## config.mk

```make
export PLATFORM = ihp-sg13g2
export DESIGN_NAME = z16_prog_loader
export DESIGN_NICKNAME = d
export VERILOG_FILES = /design/src/rtl/z16_loader_pkg.sv /design/src/rtl/z16_loader_timeout.sv /design/src/rtl/z16_prog_loader.sv
export SDC_FILE = /design/constraint.sdc
export NUM_CORES = 1
export LEC_CHECK = 0
export BUFFER_PORTS_ARGS = -buffer_cell sg13g2_buf_2
export CAP_MARGIN = 30
export CORE_AREA = 24 24 149 152
export CTS_BUF_LIST = sg13g2_buf_16
export DETAILED_ROUTE_END_ITERATION = 6
export DIE_AREA = 0 0 173 176
export GPL_TIMING_DRIVEN = 0
export PLACE_DENSITY = 0.82
export SLEW_MARGIN = 20
export SYNTH_ARGS = -nofsm -noshare
export SYNTH_HDL_FRONTEND = slang
export SYNTH_SLANG_ARGS = --single-unit
```

## constraint.sdc

```tcl
create_clock -name i_clk -period 2.1 [get_ports i_clk]
set_clock_uncertainty 0.15 [all_clocks]
set_input_delay 0.315 -clock i_clk [delete_from_list [all_inputs] [get_ports i_clk]]
set_output_delay 0.315 -clock i_clk [all_outputs]
set_load 0.05 [all_outputs]
```

## src/rtl/z16_loader_pkg.sv

```systemverilog
// Shared types and constants for the Z16 serial program loader.
package z16_loader_pkg;

   typedef enum logic [2:0] {
      S_IDLE,
      S_LEN,
      S_DLO,
      S_DHI,
      S_CHK,
      S_ERR
   } state_t;

   localparam logic [7:0] MAGIC_DEF      = 8'hA5;
   localparam int         BYTES_PER_WORD = 2;
   localparam int         HDR_BYTES      = 2;   // MAGIC + LEN

endpackage

```

## src/rtl/z16_loader_timeout.sv

```systemverilog
// Inter-byte idle counter; expire holds once the count reaches TIMEOUT_CYC.
module z16_loader_timeout #(
   parameter int TIMEOUT_CYC = 100000
) (
   input  logic clk,
   input  logic rst,
   input  logic clr,
   input  logic en,
   output logic expire
);

   localparam int CW = $clog2(TIMEOUT_CYC + 1);

   logic [CW-1:0] cnt;

   assign expire = (cnt == CW'(TIMEOUT_CYC));

   always_ff @(posedge clk) begin
      if (rst || clr)
         cnt <= '0;
      else if (en && !expire)
         cnt <= cnt + CW'(1);
   end

endmodule

```

## src/rtl/z16_prog_loader.sv

```systemverilog
// Framed byte stream -> little-endian 16-bit words into instruction RAM,
// holding the Z16 core in reset while an image is being transferred.
module z16_prog_loader
   import z16_loader_pkg::*;
#(
   parameter int          ADDR_W      = 8,
   parameter logic [7:0]  MAGIC       = MAGIC_DEF,
   parameter int          TIMEOUT_CYC = 100000
) (
   input  logic              i_clk,
   input  logic              i_rst,
   input  logic [7:0]        i_rx_data,
   input  logic              i_rx_valid,
   output logic              o_rx_ready,
   output logic              o_we,
   output logic [ADDR_W-1:0] o_waddr,
   output logic [15:0]       o_wdata,
   output logic              o_cpu_rst,
   output logic              o_done,
   output logic              o_err
);

   state_t            state;
   logic [7:0]        len;
   logic [7:0]        words;
   logic [7:0]        lo;
   logic [7:0]        sum;
   logic [ADDR_W-1:0] addr;
   logic              accept;
   logic              in_frame;
   logic              expire;

   assign accept   = i_rx_valid && o_rx_ready;
   assign in_frame = (state == S_LEN) || (state == S_DLO) ||
                     (state == S_DHI) || (state == S_CHK);

   z16_loader_timeout #(.TIMEOUT_CYC(TIMEOUT_CYC)) u_timeout (
      .clk    (i_clk),
      .rst    (i_rst),
      .clr    (accept || !in_frame),
      .en     (in_frame),
      .expire (expire)
   );

   always_ff @(posedge i_clk) begin
      if (i_rst) begin
         state      <= S_IDLE;
         len        <= '0;
         words      <= '0;
         lo         <= '0;
         sum        <= '0;
         addr       <= '0;
         o_rx_ready <= 1'b1;
         o_we       <= 1'b0;
         o_waddr    <= '0;
         o_wdata    <= '0;
         o_cpu_rst  <= 1'b0;
         o_done     <= 1'b0;
         o_err      <= 1'b0;
      end else begin
         o_we       <= 1'b0;
         o_done     <= 1'b0;
         o_rx_ready <= 1'b1;
         // A stalled frame aborts even if a byte lands on the expiry cycle.
         if (expire) begin
            state <= S_ERR;
            o_err <= 1'b1;
         end else if (accept) begin
            unique case (state)
               S_IDLE, S_ERR: begin
                  if (i_rx_data == MAGIC) begin
                     state     <= S_LEN;
                     o_cpu_rst <= 1'b1;
                     o_err     <= 1'b0;
                     addr      <= '0;
                     sum       <= '0;
                     words     <= '0;
                  end
               end
               S_LEN: begin
                  len <= i_rx_data;
                  if (i_rx_data == 8'd0) begin
                     state     <= S_IDLE;
                     o_cpu_rst <= 1'b0;
                  end else begin
                     state <= S_DLO;
                  end
               end
               S_DLO: begin
                  lo    <= i_rx_data;
                  sum   <= sum + i_rx_data;
                  state <= S_DHI;
               end
               S_DHI: begin
                  // Write cycle blocks the next byte so o_waddr/o_wdata stay coherent.
                  sum        <= sum + i_rx_data;
                  o_we       <= 1'b1;
                  o_wdata    <= {i_rx_data, lo};
                  o_waddr    <= addr;
                  o_rx_ready <= 1'b0;
                  addr       <= addr + ADDR_W'(1);
                  words      <= words + 8'd1;
                  state      <= ((words + 8'd1) == len) ? S_CHK : S_DLO;
               end
               S_CHK: begin
                  if (i_rx_data == sum) begin
                     state     <= S_IDLE;
                     o_done    <= 1'b1;
                     o_cpu_rst <= 1'b0;
                  end else begin
                     state <= S_ERR;
                     o_err <= 1'b1;
                  end
               end
               default: state <= S_IDLE;
            endcase
         end
      end
   end

endmodule

```

## ihp-sg13g2_excerpts/config.mk

```make
# From ihp-sg13g2/config.mk (excerpt)
# The design's config.mk overrides what is set with ?=.
export DONT_USE_CELLS += \
sg13g2_lgcp_1 \
sg13g2_sighold \
sg13g2_slgcp_1 \
sg13g2_dfrbp_2
export IO_PLACER_V ?= Metal2
export IO_PLACER_H ?= Metal3
export MIN_ROUTING_LAYER    ?= Metal2
export MAX_ROUTING_LAYER    ?= Metal5
```

## ihp-sg13g2_excerpts/tech.lef

```lef
# From ihp-sg13g2/lef/sg13g2_tech.lef (excerpt)
LAYER Metal1
  TYPE ROUTING ;
  DIRECTION HORIZONTAL ;
  PITCH 0.42 ;
  WIDTH 0.16 ;
END Metal1
LAYER Metal2
  TYPE ROUTING ;
  DIRECTION VERTICAL ;
  PITCH 0.48 ;
  WIDTH 0.20 ;
END Metal2
LAYER Metal3
  TYPE ROUTING ;
  DIRECTION HORIZONTAL ;
  PITCH 0.42 ;
  WIDTH 0.20 ;
END Metal3
LAYER Metal4
  TYPE ROUTING ;
  DIRECTION VERTICAL ;
  PITCH 0.48 ;
  WIDTH 0.20 ;
END Metal4
LAYER Metal5
  TYPE ROUTING ;
  DIRECTION HORIZONTAL ;
  PITCH 0.42 ;
  WIDTH 0.20 ;
END Metal5
# From ihp-sg13g2/lef/sg13g2_stdcell.lef (excerpt)
SITE CoreSite
  CLASS CORE ;
  SIZE 0.48 BY 3.78 ;
END CoreSite
```

## ihp-sg13g2_excerpts/setRC.tcl

```tcl
# From ihp-sg13g2/setRC.tcl (excerpt)
# kohm/um and pF/um, for estimates until the routed wires are extracted.
set_layer_rc -layer Metal2 -resistance 2.53519E-03 -capacitance 1.69121E-04
set_layer_rc -layer Metal3 -resistance 1.54329E-03 -capacitance 1.82832E-04
set_layer_rc -layer Metal4 -resistance 6.31424E-04 -capacitance 1.66454E-04
set_layer_rc -layer Metal5 -resistance 6.84051E-04 -capacitance 8.57431E-05
set_wire_rc -signal -resistance 2.07259E-03 -capacitance 1.73072E-04
set_wire_rc -clock -resistance 2.48603E-03 -capacitance 1.44812E-04
```

## ihp-sg13g2_excerpts/cells.lib

```liberty
/* Parts of the Liberty data used for synthesis and timing (excerpt, values as in the source). It
   holds, for a selection of cell families, the type with the most total area after synthesis (run
   1). It also covers part of the worst setup path after synthesis (run 1). Some of that path's arcs
   have their delay table, in full. Further tables are examples, with their first few index points
   only. Everything else is left out. */
/* ihp-sg13g2/lib/sg13g2_stdcell_typ_1p20V_25C.lib */
library (sg13g2_stdcell_typ_1p20V_25C) {
  delay_model : table_lookup;
  capacitive_load_unit (1,pf);
  leakage_power_unit : "1pW";
  time_unit : "1ns";
  voltage_unit : "1V";
  nom_temperature : 25;
  nom_voltage : 1.2;
  operating_conditions (sg13g2_stdcell_typ_1p20V_25C) {
    process : 1;
    temperature : 25;
    voltage : 1.2;
  }
  lu_table_template (TIMING_DELAY_7x7ds1) {
    variable_1 : input_net_transition;
    variable_2 : total_output_net_capacitance;
  }
  power_lut_template (passive_POWER_7x1ds1) {
    variable_1 : input_transition_time;
  }
  cell (sg13g2_a21oi_1) {
    area : 9.072;
    cell_leakage_power : 114.477;
    pin (Y) {
      direction : "output";
      function : "!((A1*A2)+B1)";
    }
    pin (A1) {
      direction : "input";
      capacitance : 0.00301392;
      rise_capacitance : 0.00298592;
      fall_capacitance : 0.00304192;
    }
    pin (A2) {
      direction : "input";
      capacitance : 0.00304949;
      rise_capacitance : 0.00309582;
      fall_capacitance : 0.00300316;
    }
    pin (B1) {
      direction : "input";
      capacitance : 0.00287829;
      rise_capacitance : 0.0029488;
      fall_capacitance : 0.00280779;
    }
  }
  cell (sg13g2_dfrbpq_1) {
    area : 48.9888;
    cell_leakage_power : 510.516;
    pin (Q) {
      direction : "output";
      function : "IQ";
    }
    pin (CLK) {
      direction : "input";
      capacitance : 0.00276968;
      rise_capacitance : 0.00296935;
      fall_capacitance : 0.00253673;
      internal_power () {
        rise_power (passive_POWER_7x1ds1) {
          index_1 ("0.0186, 0.0966, 0.174");
          values ( \
            "0.0110468, 0.0106605, 0.0106869" \
          );
        }
      }
    }
    pin (D) {
      direction : "input";
      capacitance : 0.00141962;
      rise_capacitance : 0.00140953;
      fall_capacitance : 0.00142972;
    }
    pin (RESET_B) {
      direction : "input";
      capacitance : 0.00508666;
      rise_capacitance : 0.00509659;
      fall_capacitance : 0.00507838;
    }
    ff (IQ,IQN) {
      clear : "RESET_B'";
      clocked_on : "CLK";
      next_state : "D";
    }
  }
  cell (sg13g2_nand2_1) {
    area : 7.2576;
    cell_leakage_power : 81.2456;
    pin (Y) {
      direction : "output";
      function : "!(A*B)";
    }
    pin (A) {
      direction : "input";
      capacitance : 0.00288593;
      rise_capacitance : 0.00292764;
      fall_capacitance : 0.00284422;
    }
    pin (B) {
      direction : "input";
      capacitance : 0.00297812;
      rise_capacitance : 0.00309603;
      fall_capacitance : 0.0028602;
    }
  }
  cell (sg13g2_nor2_1) {
    area : 7.2576;
    cell_leakage_power : 82.9235;
    pin (Y) {
      direction : "output";
      function : "!(A+B)";
      timing () {
        related_pin : "B";
        timing_sense : negative_unate;
        timing_type : combinational;
        cell_rise (TIMING_DELAY_7x7ds1) {
          index_1 ("0.0186, 0.0966, 0.174, 0.3294, 0.6408, 1.263, 2.5074");
          index_2 ("0.001, 0.0234, 0.039, 0.0648, 0.108, 0.18, 0.3");
          values ( \
            "0.0354437, 0.167884, 0.257977, 0.406183, 0.654438, 1.06774, 1.75696", \
            "0.0583183, 0.203188, 0.293381, 0.442158, 0.690831, 1.10461, 1.79402", \
            "0.0706742, 0.236449, 0.327929, 0.476635, 0.725244, 1.14, 1.82824", \
            "0.0875366, 0.294866, 0.395804, 0.54924, 0.798443, 1.21217, 1.90141", \
            "0.110238, 0.382659, 0.507416, 0.682432, 0.944948, 1.36212, 2.05097", \
            "0.139966, 0.503209, 0.664244, 0.885028, 1.19355, 1.64636, 2.34522", \
            "0.178398, 0.659607, 0.878351, 1.16965, 1.5666, 2.11326, 2.89652" \
          );
        }
      }
    }
    pin (A) {
      direction : "input";
      capacitance : 0.00304068;
      rise_capacitance : 0.00301218;
      fall_capacitance : 0.00306918;
    }
    pin (B) {
      direction : "input";
      capacitance : 0.00291906;
      rise_capacitance : 0.00299277;
      fall_capacitance : 0.00284534;
    }
  }
  cell (sg13g2_or4_1) {
    area : 14.5152;
    pin (X) {
      direction : "output";
      function : "(A+B+C+D)";
      timing () {
        related_pin : "A";
        timing_sense : positive_unate;
        timing_type : combinational;
        cell_fall (TIMING_DELAY_7x7ds1) {
          index_1 ("0.0186, 0.0966, 0.174, 0.3294, 0.6408, 1.263, 2.5074");
          index_2 ("0.001, 0.0234, 0.039, 0.0648, 0.108, 0.18, 0.3");
          values ( \
            "0.186325, 0.273292, 0.314355, 0.376627, 0.47518, 0.635858, 0.90263", \
            "0.21251, 0.299456, 0.341238, 0.403, 0.501472, 0.662333, 0.928837", \
            "0.231399, 0.318971, 0.360401, 0.422785, 0.520952, 0.681753, 0.948369", \
            "0.259576, 0.349301, 0.391453, 0.454151, 0.552887, 0.713769, 0.980452", \
            "0.297874, 0.392412, 0.436033, 0.500334, 0.599201, 0.760749, 1.0277", \
            "0.342544, 0.448359, 0.494647, 0.560988, 0.661532, 0.823234, 1.09098", \
            "0.390952, 0.517973, 0.570618, 0.642783, 0.748923, 0.912335, 1.18113" \
          );
        }
      }
    }
    pin (A) {
      direction : "input";
      capacitance : 0.00258785;
      rise_capacitance : 0.00260102;
      fall_capacitance : 0.00257468;
    }
    pin (B) {
      direction : "input";
      capacitance : 0.00249715;
      rise_capacitance : 0.00253225;
      fall_capacitance : 0.00246206;
    }
    pin (C) {
      direction : "input";
      capacitance : 0.00246439;
      rise_capacitance : 0.00251537;
      fall_capacitance : 0.00241342;
    }
    pin (D) {
      direction : "input";
      capacitance : 0.00238229;
      rise_capacitance : 0.00248657;
      fall_capacitance : 0.00227801;
    }
  }
  cell (sg13g2_xor2_1) {
    area : 14.5152;
    cell_leakage_power : 184.817;
    pin (X) {
      direction : "output";
      function : "(A^B)";
    }
    pin (A) {
      direction : "input";
      capacitance : 0.00574527;
      rise_capacitance : 0.00581365;
      fall_capacitance : 0.00567688;
    }
    pin (B) {
      direction : "input";
      capacitance : 0.00513561;
      rise_capacitance : 0.00521677;
      fall_capacitance : 0.00505445;
    }
  }
}
```

### Yosys cells after proc, flatten, opt, wreduce, memory -nomap -nowiden

Index checks and enable logic that the tools add are counted.
W data, S select, Z words.

| word-level totals | value |
|---|---|
| register bits | 89 |
| input bits | 11 |
| output and inout port bits | 29 |
| word-level logic and storage cells | 89 |

| operators by class | value |
|---|---|
| add/sub/neg operators | 4 |
| equal/unequal tests | 14 |
| mux-type cells | 23 |
| bitwise gates (word level) | 3 |
| reduce and logical (&&, ||, !) cells | 30 |

Operator list:

| kind | number |
|---|---|
| $pmux W8 S2 | 3 |
| $add A17 B1 Y17 const B | 1 |
| $eq A17 B17 Y1 const B | 1 |
| $add A8 B1 Y8 const B | 2 |
| $eq A8 B8 Y1 | 2 |
| $mux W3 | 5 |
| $pmux W3 S5 | 1 |
| $reduce_and A4 Y1 | 3 |
| $mux W1 | 10 |
| $reduce_and A3 Y1 | 3 |
| $add A8 B8 Y8 | 1 |
| $eq A8 B8 Y1 const B | 1 |
| $logic_not A8 Y1 | 1 |
| $mux W8 | 1 |
| $eq A3 B2 Y1 const B | 2 |
| $eq A3 B3 Y1 const B | 2 |
| $ne A3 B2 Y1 const B | 2 |
| $reduce_and A6 Y1 | 1 |
| $reduce_bool A2 Y1 | 3 |
| $reduce_bool A3 Y1 | 2 |
| $reduce_or A2 Y1 | 3 |
| $logic_or A1 B1 Y1 | 5 |
| $ne A2 B1 Y1 const B | 2 |
| $reduce_and A2 Y1 | 2 |
| other kinds (11) | 15 |

### Depth between registers and ports, before layout

Gate-level depths: netlist (run 1).

| logic depth | value |
|---|---|
| depth in word-level cells | 7 |
| depth in mapped cells | 11 |
| depth with buffers taken out | 7 |

### Hierarchy

Synthesis (run 1) repeated with hierarchy kept, for this count alone.

| second synthesis, totals | value |
|---|---|
| cells, all modules | 575 |
| area total of the unflattened synthesis | 8,879.6 um2 |

By module, submodules not included:

| module | instances | cells each | area an instance (um2) | seq. area each (um2) |
|---|---|---|---|---|
| z16_prog_loader | 1 | 479 | 7,243.0 | 3,527.2 |
| z16_loader_timeout | 1 | 96 | 1,636.6 | 832.8 |

### Worst setup path before layout (run 1)

Ideal clock, no wire load.

| timing path | value |
|---|---|
| kind | input port to flip-flop |
| start point | input port i_rx_data[1] |
| end point | register addr[3] |
| setup time | 0.124 ns |
| arrival time | 1.429 ns |
| required time | 1.826 ns |
| slack | 0.397 ns |
| cell stages on the path | 9 |
| path buffers | 2 |
| path through | buf_4 -> or4_1 -> nor4_1 -> o21ai_1 -> a221oi_1 -> buf_4 -> nand4_1 -> xor2_1 -> nor2_1 |

| between the ends | value |
|---|---|
| cells in the longest elaborated chain, start to end | 3 |

Ends and longest elaborated chain:

| item | line | source |
|---|---|---|
| from (decl) | z16_prog_loader.sv:12 | `input logic [7:0] i_rx_data,` |
| $eq A8 B8 Y1 | z16_prog_loader.sv:71 | `if (i_rx_data == MAGIC) begin` |
| $ne A2 B2 Y1 (no line) | - |  |
| $reduce_and A4 Y1 (no line) | - |  |
| to (signal assigned) | z16_prog_loader.sv:101 | `addr <= addr + ADDR_W'(1);` |
| to (decl) | z16_prog_loader.sv:28 | `logic [ADDR_W-1:0] addr;` |

Every way passes these cells.
A chain may end at the register's enable or synchronous reset.

### Worst setup path in the final report (run 1)

| timing path | value |
|---|---|
| start point | input port i_rx_data[0] |
| end point | register addr[7] |

The elaborated chain is that of the path after synthesis.

### Use of the excerpt's cells after synthesis (run 1)

Cells by type:

| cell type | number | area of all instances (um2) |
|---|---|---|
| dfrbpq_1 | 89 | 4,360.0 |
| nand2_1 | 89 | 645.9 |
| a21oi_1 | 56 | 508.0 |
| nor2_1 | 50 | 362.9 |
| xor2_1 | 25 | 362.9 |
| or4_1 | 5 | 72.6 |
| other types (33) | 260 | 2,828.4 |
| total | 574 | 9,140.7 |

### Worst setup path after synthesis (run 1), arc by arc

Ideal clock, no wire load.

| launch | value |
|---|---|
| kind | input port to flip-flop |
| arrival at the input port | 0.3150 ns |

Arcs:

| cell type | arc | edge in and out | slew at the input (ns) | load (pF) | arc delay (ns) | output arrival (ns) |
|---|---|---|---|---|---|---|
| buf_4 | A -> X | fall -> fall | 0.0000 | 0.0284 | 0.0724 | 0.3874 |
| or4_1 | A -> X | fall -> fall | 0.0358 | 0.0110 | 0.2310 | 0.6184 |
| nor4_1 | C -> Y | fall -> rise | 0.0677 | 0.0035 | 0.1429 | 0.7614 |
| o21ai_1 | A2 -> Y | rise -> fall | 0.1346 | 0.0058 | 0.0931 | 0.8545 |
| a221oi_1 | B1 -> Y | fall -> rise | 0.0577 | 0.0039 | 0.1346 | 0.9891 |
| buf_4 | A -> X | rise -> rise | 0.1202 | 0.0313 | 0.1469 | 1.1361 |
| nand4_1 | D -> Y | rise -> fall | 0.0515 | 0.0050 | 0.1263 | 1.2624 |
| xor2_1 | B -> X | fall -> fall | 0.1008 | 0.0028 | 0.1185 | 1.3809 |
| nor2_1 | B -> Y | fall -> rise | 0.0525 | 0.0014 | 0.0479 | 1.4288 |

| end of the path | value |
|---|---|
| arrival time | 1.4288 ns |
| required time | 1.8256 ns |
| slack | 0.3968 ns |

==> impl_metrics.py, run 1 <==
metrics = {
    "detailed_routing": {
        "wl_metal4_um": 930,
        "drt-metal2-wl_um": 10000,
        "vias": 4478,
        "wl_metal3_um": 7660,
        "wl_per_cell_um": 24.8,
        "drt_iter0_markers": 305,
        "drc": 0,
        "ant_nets": 0,
        "drt_first_pass_iters": 5,
        "vias_per_cell": 5.95,
        "wirelength_um": 18600,
    },
    "die": {
        "rows": 33,
        "start_util_pct": 58.7,
        "dieArea_um2": 30400,
        "die_x_um": 173,
        "die_y_um": 176,
        "pin_count": 40,
        "well_tap_count": 0,
        "core_area_um2": 15600,
    },
    "global_routing": {
        "grt_max_degree": 17,
        "grt_pass1_vias": 4464,
        "grtUsageTotal_pct": 8.38,
        "overflow": 0,
        "antenna_found_initial": 0,
        "grt_first_pass_wirelength_um": 29800,
    },
    "power_and_ir_drop": {
        "intPower_uw": 3790,
        "p_per_area_nw_per_um2": 425,
        "sequentialPowerShare_pct": 51.2,
        "comb_power_share_pct": 12.1,
        "leakagePower_uw": 0.345,
        "pwr-share-clk_pct": 36.7,
        "switchingPower_uw": 948,
        "p_sw_share_pct": 20.0,
        "peakVddDrop_v": 0.0369,
    },
    "setup_path": {
        "crit_type": "in -> reg",
        "startpoint_type": "input pin",
        "crit_required_ps": 2040,
        "crit_slowest_cell": "buf_1",
        "cp-end-kind": "register",
        "worstPathArrival_ps": 1940,
        "cp_max_fo": 8,
        "worstPathBufferInverterCount": 5,
        "critPathMaxStageDelay_ps": 190,
        "crit_chain": "buf_2, buf_1, nand4_1, buf_2, nor4_1, o21ai_1, a221oi_1, buf_4, buf_1, nand4_1, xor2_1, nor2_1",
        "crit_family": "buffers and inverters",
    },
    "outcome": {
        "status": "complete, but fails checks",
        "violations": "max-fanout violations",
    },
    "place": {
        "placed_area_um2": 10300,
        "hpwl_um": 14200,
        "dp_slack_ps": -156,
        "portBuffers": 31,
        "place_congestion": 0.511,
    },
    "timing": {
        "finalHoldViolations": 0,
        "layout_setup_ws_ps": 91.2,
        "drv_fanout": 1,
        "finalCritPeriodShare_pct": 95.7,
        "post-route-min-period_ps": 2010,
        "setup_tns_ps": 0,
        "worst_hold_slack_ps": 138,
        "finalSetupViolCount": 0,
        "worst_slew_pin_slew_ps": 401,
        "slew_headroom_pct": 84.0,
        "finalMaxSlewViolations": 0,
        "max_clock_freq_mhz": 498,
    },
    "hold_path": {
        "worstHoldPathType": "in -> reg",
    },
    "logic_synthesis": {
        "syn_area_um2": 9140,
        "synthCells": 574,
        "ys_ff_latch": 89,
        "synth-warning-count": 1,
        "ys_seq_area_share_pct": 47.7,
        "avgSynthCellArea_um2": 15.9,
        "ys_types": 39,
    },
    "layout": {
        "areaGrowthSynthToFinish_pct": 22.0,
        "drive_above_1_share_pct": 11.8,
        "antenna_cells": 0,
        "finalInstanceArea_um2": 11200,
        "nets": 758,
        "fin_util_pct": 71.6,
    },
    "clock_tree": {
        "cts-root-buf": "buf_16",
        "htreeDepth": 4,
        "clk-insertion-delay-late_ps": 210,
        "clkTransAtPathRegs_ps": 20,
        "cts_sinks": 89,
        "cts_tree": "done",
        "clk_path_buf_depth": 2,
        "cts_buffers": 17,
    },
    "job": {
        "max-cap-violations": 0,
    },
}
==> through the flow <==
| stage | total power (uW) | cells |
|---|---|---|
| after global routing | 4880 | 752 |
| final | 4740 | 752 |
| after CTS | 4750 | 749 |
| after global placement | 2950 | 693 |
| after detailed placement | 3000 | 724 |
| after floorplan | 2850 | 662 |
==> layout by cell type, fill, tap and decap left out, types with 6 or more instances in the layout <==
cell,netlist,final
a21oi_1,56,56
a22oi_1,6,6
and2_1,25,25
buf_1,25,52
buf_16,1,18
buf_2,10,47
buf_4,5,7
buf_8,7,7
dfrbpq_1,89,89
inv_1,11,18
mux2_1,11,11
nand2_1,89,89
nand2b_1,8,8
nand3_1,26,26
nand3b_1,6,6
nand4_1,14,14
nor2_1,50,50
nor2b_1,10,9
nor3_1,7,7
nor4_1,10,10
o21ai_1,30,30
tiehi,1,89
xnor2_1,16,16
xor2_1,25,25
==> sequential cells by signal, summed over array words and instances (netlist names) <==
signal         cells
len                8
o_err              1
o_wdata           16
o_rx_ready         1
state              3
lo                 8
u_timeout.cnt     17
addr               8
o_waddr            8
words              8
o_we               1
o_done             1
sum                8
o_cpu_rst          1
==> kinds of logic after synthesis <==
kind of cell	share of synthesized area [%]
other	0.0794
xor gates and xnor gates	6.51
muxes	2.18
buffers and inverters	6.73
DFF	47.7
AOI/OAI and AO/OA	10.3
and+or+nand+nor	26.5
==> final cells by class <==
cell class / instances / area [um2]
clock inverter: 7 / 38.1
tie: 89 / 646
buffer: 48 / 555
sequential: 89 / 4360
timing repair buffer: 66 / 561
clock buffer: 17 / 771
multi-input combinational: 425 / 4160
fill: 706 / 4410
inverter: 11 / 59.9
==> worst min-delay path, stage by stage <==
cell     delay (ps)
buf_4            60
nand2_1          30
a21oi_1          50
==> Yosys cell counts <==
| cell type | count | area [um2] |
|---|---|---|
| tiehi | 1 | 7.26 |
| nor2b_2 | 1 | 12.7 |
| nand2_1 | 89 | 646 |
| buf_16 | 1 | 45.4 |
| dfrbpq_1 | 89 | 4360 |
| nand4_1 | 14 | 152 |
| or2_1 | 3 | 27.2 |
| nor2_2 | 1 | 10.9 |
| or2_2 | 1 | 10.9 |
| mux2_1 | 11 | 200 |
| buf_2 | 10 | 90.7 |
| a21o_1 | 1 | 12.7 |
| a22oi_1 | 6 | 65.1 |
| nor4_1 | 10 | 109 |
| nand2_2 | 2 | 21.8 |
| nand3_1 | 26 | 236 |
| nor2b_1 | 10 | 90.7 |
| a221oi_1 | 5 | 72.6 |
| nand3b_1 | 6 | 76.2 |
| buf_1 | 25 | 181 |
| xor2_1 | 25 | 363 |
| or3_1 | 4 | 50.8 |
| a21oi_1 | 56 | 508 |
| and2_1 | 25 | 227 |
| or4_1 | 5 | 72.6 |
| inv_1 | 11 | 59.9 |
| and4_2 | 1 | 16.3 |
| nor3_2 | 1 | 16.3 |
| nor3_1 | 7 | 63.5 |
| and3_1 | 5 | 63.5 |
| o21ai_1 | 30 | 272 |
| nor2_1 | 50 | 363 |
| and4_1 | 4 | 58.1 |
| a21oi_2 | 1 | 14.5 |
| nor4_2 | 1 | 21.8 |
| xnor2_1 | 16 | 232 |
| nand2b_1 | 8 | 72.6 |
| buf_8 | 7 | 165 |
| buf_4 | 5 | 72.6 |
==> timing repair <==
item,in CTS,in global routing
setup buffers,1,3
endpoints found under the setup margin,24,29
pin swaps,1,3
hold buffers,0,0
gates resized for setup,4,6
==> path summary, 6_finish.rpt <==
check,start,endpoint,slack [ps],cells after the start
setup / recovery,i_rx_data[0],addr[7],90,12
hold / removal,i_rx_data[3],o_wdata[11],140,3
setup reg to reg,u_timeout.cnt[6],words[2],100,14
hold reg to reg,o_waddr[7],o_waddr[7],140,2
==> power by group through the flow <==
stage	logic [uW]	clock network (uW)	registers, uW
final	574	1740	2430
after detailed placement	558	0	2450
after floorplan	395	0	2460
after global routing	633	1810	2430
after CTS	563	1760	2430
after global placement	511	0	2440
==> per-layer routing <==
| metal | part of all wire, % | vias to the layer above | GRT usage, % |
|---|---|---|---|
| Metal5 | 0.20 | - | 0 |
| Metal4 | 5.0 | 5 | 0.190 |
| Metal3 | 41 | 162 | 12.5 |
| Metal2 | 54 | 2033 | 22.0 |
| Metal1 | - | 2278 | - |
Note: power is estimated with default switching activity, not from simulation.
==> inputs of run 2 (changes only) <==
clock period = 2.55 ns   (was 2.1 ns; I/O delays follow)
==> impl_metrics.py, run 2 (synthesis results as in run 1) <==
metrics = {
    "outcome": {
        "status": "complete, but fails checks",
        "violations": "max-fanout violations",
    },
    "clock_tree": {
        "cts_setup_buffers": 0,
        "clkTransAtPathRegs_ps": 30,
        "cts_tree": "done",
        "cts_buffers": 17,
        "cts_resized": 0,
        "clk_path_buf_depth": 2,
        "clk-insertion-delay-late_ps": 210,
        "cts_hold_buf": 0,
        "cts-root-buf": "buf_16",
        "htreeDepth": 4,
        "cts_sinks": 89,
    },
    "power_and_ir_drop": {
        "switchingPower_uw": 779,
        "intPower_uw": 3120,
        "peakVddDrop_v": 0.0303,
        "p_per_area_nw_per_um2": 351,
        "power_uw": 3900,
        "sequentialPowerShare_pct": 51.3,
        "comb_power_share_pct": 12.0,
        "p_sw_share_pct": 20.0,
        "leakagePower_uw": 0.346,
        "pwr-share-clk_pct": 36.7,
    },
    "layout": {
        "nets": 754,
        "reg_top3": "u_timeout.cnt x17, o_wdata x16",
        "areaGrowthSynthToFinish_pct": 21.4,
        "drive_above_1_share_pct": 10.7,
        "top_register": "u_timeout.cnt",
        "largest_reg_flops": 17,
        "antenna_cells": 0,
        "most-common-layout-cells": "89 x nand2_1, 89 x dfrbpq_1, 89 x tiehi, 56 x buf_1, 56 x a21oi_1",
    },
    "setup_path": {
        "crit_slowest_cell": "or4_1",
        "crit_type": "reg -> reg",
        "crit_family": "buffers and inverters",
        "reg2reg_depth": 14,
        "rr_startpoint": "u_timeout.cnt[6]",
        "crit_required_ps": 2480,
        "worstPathBufferInverterCount": 7,
        "ff2ff_setup_slack_ps": 270,
        "startpoint_type": "register",
        "worstPathArrival_ps": 2220,
        "cp-end-kind": "register",
        "critPathMaxStageDelay_ps": 210,
        "cp_max_fo": 8,
        "r2r-end": "o_wdata[3]",
        "crit_chain": "buf_8, or4_1, nor4_2, a21oi_2, buf_1, and2_1, buf_8, buf_1, and2_1, buf_8, buf_16, buf_1, nand2_1, a21oi_1",
    },
    "detailed_routing": {
        "vias_per_cell": 5.99,
        "wl_per_cell_um": 24.9,
        "drt_first_pass_iters": 5,
        "vias": 4484,
        "wirelength_um": 18600,
        "ant_nets": 0,
        "drt_iter0_markers": 321,
        "drc": 0,
    },
    "timing": {
        "slew_headroom_pct": 84.3,
        "finalSetupViolCount": 0,
        "finalHoldViolations": 0,
        "finalMaxSlewViolations": 0,
        "drv_fanout": 1,
        "post-route-min-period_ps": 2280,
        "finalCritPeriodShare_pct": 89.5,
        "setup_tns_ps": 0,
        "rsz0062_at_grt": "false",
        "worst_slew_pin_slew_ps": 394,
        "max_clock_freq_mhz": 438,
    },
    "die": {
        "well_tap_count": 0,
        "core_area_um2": 15600,
        "dieArea_um2": 30400,
        "die_x_um": 173,
        "pin_count": 40,
        "die_y_um": 176,
        "start_util_pct": 58.7,
        "rows": 33,
    },
    "place": {
        "hpwl_um": 14200,
        "portBuffers": 31,
        "place_congestion": 0.511,
    },
    "hold_path": {
        "worstHoldPathType": "reg -> reg",
        "worstHoldStart": "o_waddr[7]",
        "holdPathStages": 2,
        "hold_end": "o_waddr[7]",
    },
    "global_routing": {
        "grt_pass1_vias": 4464,
        "overflow": 0,
        "grt_first_pass_wirelength_um": 29800,
        "grt_max_degree": 17,
        "grtUsageTotal_pct": 8.38,
        "antenna_found_initial": 0,
    },
    "job": {
        "max-cap-violations": 0,
    },
}
-- run 2: power by group through the flow --
stage | sequential, uW | combinational (uW) | clock (uW)
floorplan | 2020 | 326 | 0
global placement | 2010 | 421 | 0
detailed placement | 2020 | 459 | 0
CTS | 2000 | 463 | 1450
global route | 2000 | 517 | 1490
finish | 2000 | 469 | 1430
-- run 2: worst max-delay path by stage --
stage | start | endpoint | slack, ps | cells past startpoint
2_1_floorplan | i_rx_data[1] | addr[3] | 780 | 9
3_3_place_gp | i_rx_data[6] | addr[7] | 610 | 9
3_5_place_dp | i_rx_valid | words[5] | 230 | 13
4_1_cts | u_timeout.cnt[6] | o_wdata[3] | 280 | 14
5_1_grt | u_timeout.cnt[6] | o_wdata[3] | 130 | 14
6_report | u_timeout.cnt[6] | o_wdata[3] | 270 | 14
-- run 2: per-layer routing --
layer	wire length [um]	global-route usage (%)	up-vias	share of wire (%)
Metal5	29	0	-	0.16
Metal4	785	0.190	4	4.2
Metal3	7690	12.5	174	41
Metal2	10100	22.0	2035	54
Metal1	-	-	2271	-
-- run 2: stage by stage --
step                area [um2]  setup slack, ps  util, %  hold slack, ps  cells
floorplan                 9780              779        -             110    662
finish                   11100              267     71.3             144    748
global route             11100              130     71.3             162    748
CTS                      11100              277     71.3             144    748
detailed placement       10300              227     66.1             135    724
global placement         10100              615     64.6             131    693
-- run 2: area by class of cell --
cell class	instances	area (um2)
fill	713	4470
sequential	89	4360
multi-input combinational	425	4160
clock buffer	17	771
tie	89	646
buffer	48	555
timing repair buffer	62	506
inverter	11	59.9
clock inverter	7	38.1
-- run 2: worst reg2reg max path: stages (launching register included) --
cell and delay (ps):
dfrbpq_1 180, buf_8 80, or4_1 210, nor4_2 200, a21oi_2 120, buf_1 170, and2_1 130, buf_8 80
buf_1 160, and2_1 140, buf_8 90, buf_16 70, buf_1 170, nand2_1 120, a21oi_1 90
==> inputs of run 3 (changes only) <==
CORE_AREA = 24 24 147 150   (was 24 24 149 152)
DIE_AREA = 0 0 171 174   (was 0 0 173 176)
SYNTH_HIERARCHICAL = 1   (was not set)
==> impl_metrics.py, run 3 <==
metrics = {
    "die": {
        "rows": 32,
        "pin_count": 40,
        "well_tap_count": 0,
        "die_x_um": 171,
        "die_y_um": 174,
        "dieArea_um2": 29800,
        "start_util_pct": 59.7,
        "core_area_um2": 14900,
    },
    "layout": {
        "areaGrowthSynthToFinish_pct": 21.6,
        "drive_above_1_share_pct": 9.54,
        "reg_top3": "u_timeout/cnt x17, o_wdata x16",
        "fillers": 683,
        "most-common-layout-cells": "105 x nand2_1, 89 x dfrbpq_1, 89 x tiehi, 67 x a21oi_1, 54 x nor2_1",
        "antenna_cells": 0,
        "largest_reg_flops": 17,
        "nets": 750,
        "top_register": "u_timeout/cnt",
        "mostFrequentLayoutCell": "nand2_1",
        "finalInstanceArea_um2": 10800,
    },
    "setup_path": {
        "crit_chain": "nand2_1, nor4_1, and4_1, nor2_1, and2_1, buf_2, buf_1, nand2_1, buf_1, buf_1, nor2_1, o21ai_1, a21oi_1",
        "cp-end-kind": "register",
        "r2r-end": "words[5]",
        "crit_end": "words[5]",
        "cp-startpoint": "u_timeout/cnt[9]",
        "rr_startpoint": "u_timeout/cnt[9]",
        "ff2ff_setup_slack_ps": 290,
        "crit_top_cell": "buf_1",
        "cp_max_fo": 8,
        "critPathMaxStageDelay_ps": 260,
        "crit_slowest_cell": "and4_1",
        "crit_required_ps": 2490,
        "reg2reg_depth": 13,
        "worstPathArrival_ps": 2200,
        "startpoint_type": "register",
        "crit_type": "reg -> reg",
    },
    "detailed_routing": {
        "wirelength_um": 18000,
        "drt_iter0_markers": 253,
        "wl_per_cell_um": 24.1,
        "top_layer_used": "Metal5",
        "drt-metal2-wl_um": 8860,
        "drt_first_pass_iters": 5,
        "wl_metal3_um": 7930,
        "vias_per_cell": 6.02,
        "ant_nets": 0,
        "drc": 0,
        "wl_metal4_um": 1100,
        "vias": 4481,
    },
    "place": {
        "dp_slack_ps": 173,
        "place_congestion": 0.482,
        "placed_area_um2": 9990,
        "hpwl_um": 14000,
        "portBuffers": 31,
    },
    "logic_synthesis": {
        "synthCells": 575,
        "ys_seq_area_share_pct": 49.1,
        "synthTopCellsByArea": "dfrbpq_1 49%, nand2_1 8.6%, a21oi_1 6.8%, nor2_1 4.4%, xnor2_1 3.9%",
        "synth_common_cells": "105 x nand2_1, 89 x dfrbpq_1, 67 x a21oi_1",
        "syn_area_um2": 8880,
        "yosysMostFrequentCell": "nand2_1",
        "yosys.area.top_type": "dfrbpq_1",
        "ys_types": 34,
        "avgSynthCellArea_um2": 15.4,
        "yosysTopAreaCellShare_pct": 49.1,
        "ys_ff_latch": 89,
        "synth-warning-count": 4,
        "synth_ff_type": "dfrbpq_1",
    },
    "power_and_ir_drop": {
        "p_per_area_nw_per_um2": 333,
        "peakVddDrop_v": 0.00768,
        "power_uw": 3600,
        "leakagePower_uw": 0.312,
    },
    "timing": {
        "setup_tns_ps": 0,
        "worst_slew_pin_slew_ps": 612,
        "finalMaxSlewViolations": 0,
        "drv_fanout": 1,
        "slew_headroom_pct": 75.6,
        "post-route-min-period_ps": 2260,
        "worst_hold_slack_ps": 139,
        "finalCritPeriodShare_pct": 88.6,
        "finalSetupViolCount": 0,
        "finalHoldViolations": 0,
        "max_clock_freq_mhz": 443,
        "rsz0062_at_grt": "false",
        "layout_setup_ws_ps": 290,
    },
    "job": {
        "max-cap-violations": 0,
    },
    "clock_tree": {
        "clk-insertion-delay-late_ps": 220,
        "cts_tree": "done",
        "cts_buffers": 17,
        "clk_path_buf_depth": 2,
        "cts_resized": 0,
        "cts_sinks": 89,
        "cts_setup_buffers": 0,
        "cts_hold_buf": 0,
        "clkTransAtPathRegs_ps": 30,
        "cts-root-buf": "buf_16",
        "htreeDepth": 4,
    },
    "global_routing": {
        "grt_pass1_vias": 4373,
        "overflow": 0,
        "grtUsageTotal_pct": 8.34,
        "grt_max_degree": 17,
        "antenna_found_initial": 0,
        "grt_first_pass_wirelength_um": 28700,
    },
    "outcome": {
        "violations": "max-fanout violations",
        "status": "complete, but fails checks",
    },
    "hold_path": {
        "worstHoldPathType": "reg -> reg",
    },
}
-- run 3: cell count changes after synthesis, sizes merged, moves of 7 or more --
cell and delta:
a21o +8, a21oi +10, and2 -17, buf -8, inv +9, mux2 -7, nand2 +14, nand3 -7
nor3 +7, xnor2 +8, xor2 -11
-- run 3: layout make-up --
type	count	area, um2	area share (%)
clock inverters	7	38.1	0.353
repair buffers	58	477	4.42
flip-flops and latches	89	4360	40.4
tie cells	89	646	5.98
inverters	20	109	1.01
clock buffers	17	771	7.14
plain buffers	40	368	3.41
multi-input cells	424	4030	37.3
-- run 3: worst min-delay path by stage --
stage | cells past startpoint | endpoint | slack, ps | startpoint
after floorplan | 2 | o_wdata[0] | 120 | lo[0]
after global placement | 2 | o_wdata[4] | 130 | lo[4]
after CTS | 2 | o_err | 140 | o_err
final | 2 | o_err | 140 | o_err
after global routing | 2 | o_err | 160 | o_err
after detailed placement | 2 | o_err | 140 | o_err
-- run 3: metal layers --
metal	vias to the layer above	global-route usage, %
Metal5	-	0
Metal4	5	0.353
Metal3	195	13.2
Metal2	2023	20.6
Metal1	2258	-
-- run 3: report_power, final --
| part | total [uW] | internal (uW) | switching, uW |
|---|---|---|---|
| combinational | 259 | 82.2 | 177 |
| clock | 1400 | 969 | 431 |
| sequential | 1940 | 1930 | 12.1 |
-- run 3: kinds of logic (layout without fill, tap and decap cells) --
family                 Yosys count  after routing  synth area share, %
multiplexers                     4              4                0.817
other                            2             89                0.163
XOR/XNOR                        38             38                 6.21
flip-flops                      89             89                 49.1
AO/OA/AOI/OAI                  111            111                 12.0
buffers and inverters           60            142                 5.37
AND/OR/NAND/NOR                271            271                 26.4
-- run 3: critical path, delay by kind of cell, from the launching register on --
kind	cells	cell delay [ps]
flops	1	210
buf+inv	4	580
compound gates	2	180
simple gates	7	1020
-- run 3: per-stage QoR --
stage	instances	util [%]
floorplan	662	-
global placement	693	65.9
detailed placement	720	67.2
CTS	744	72.6
global route	744	72.6
finish	744	72.6
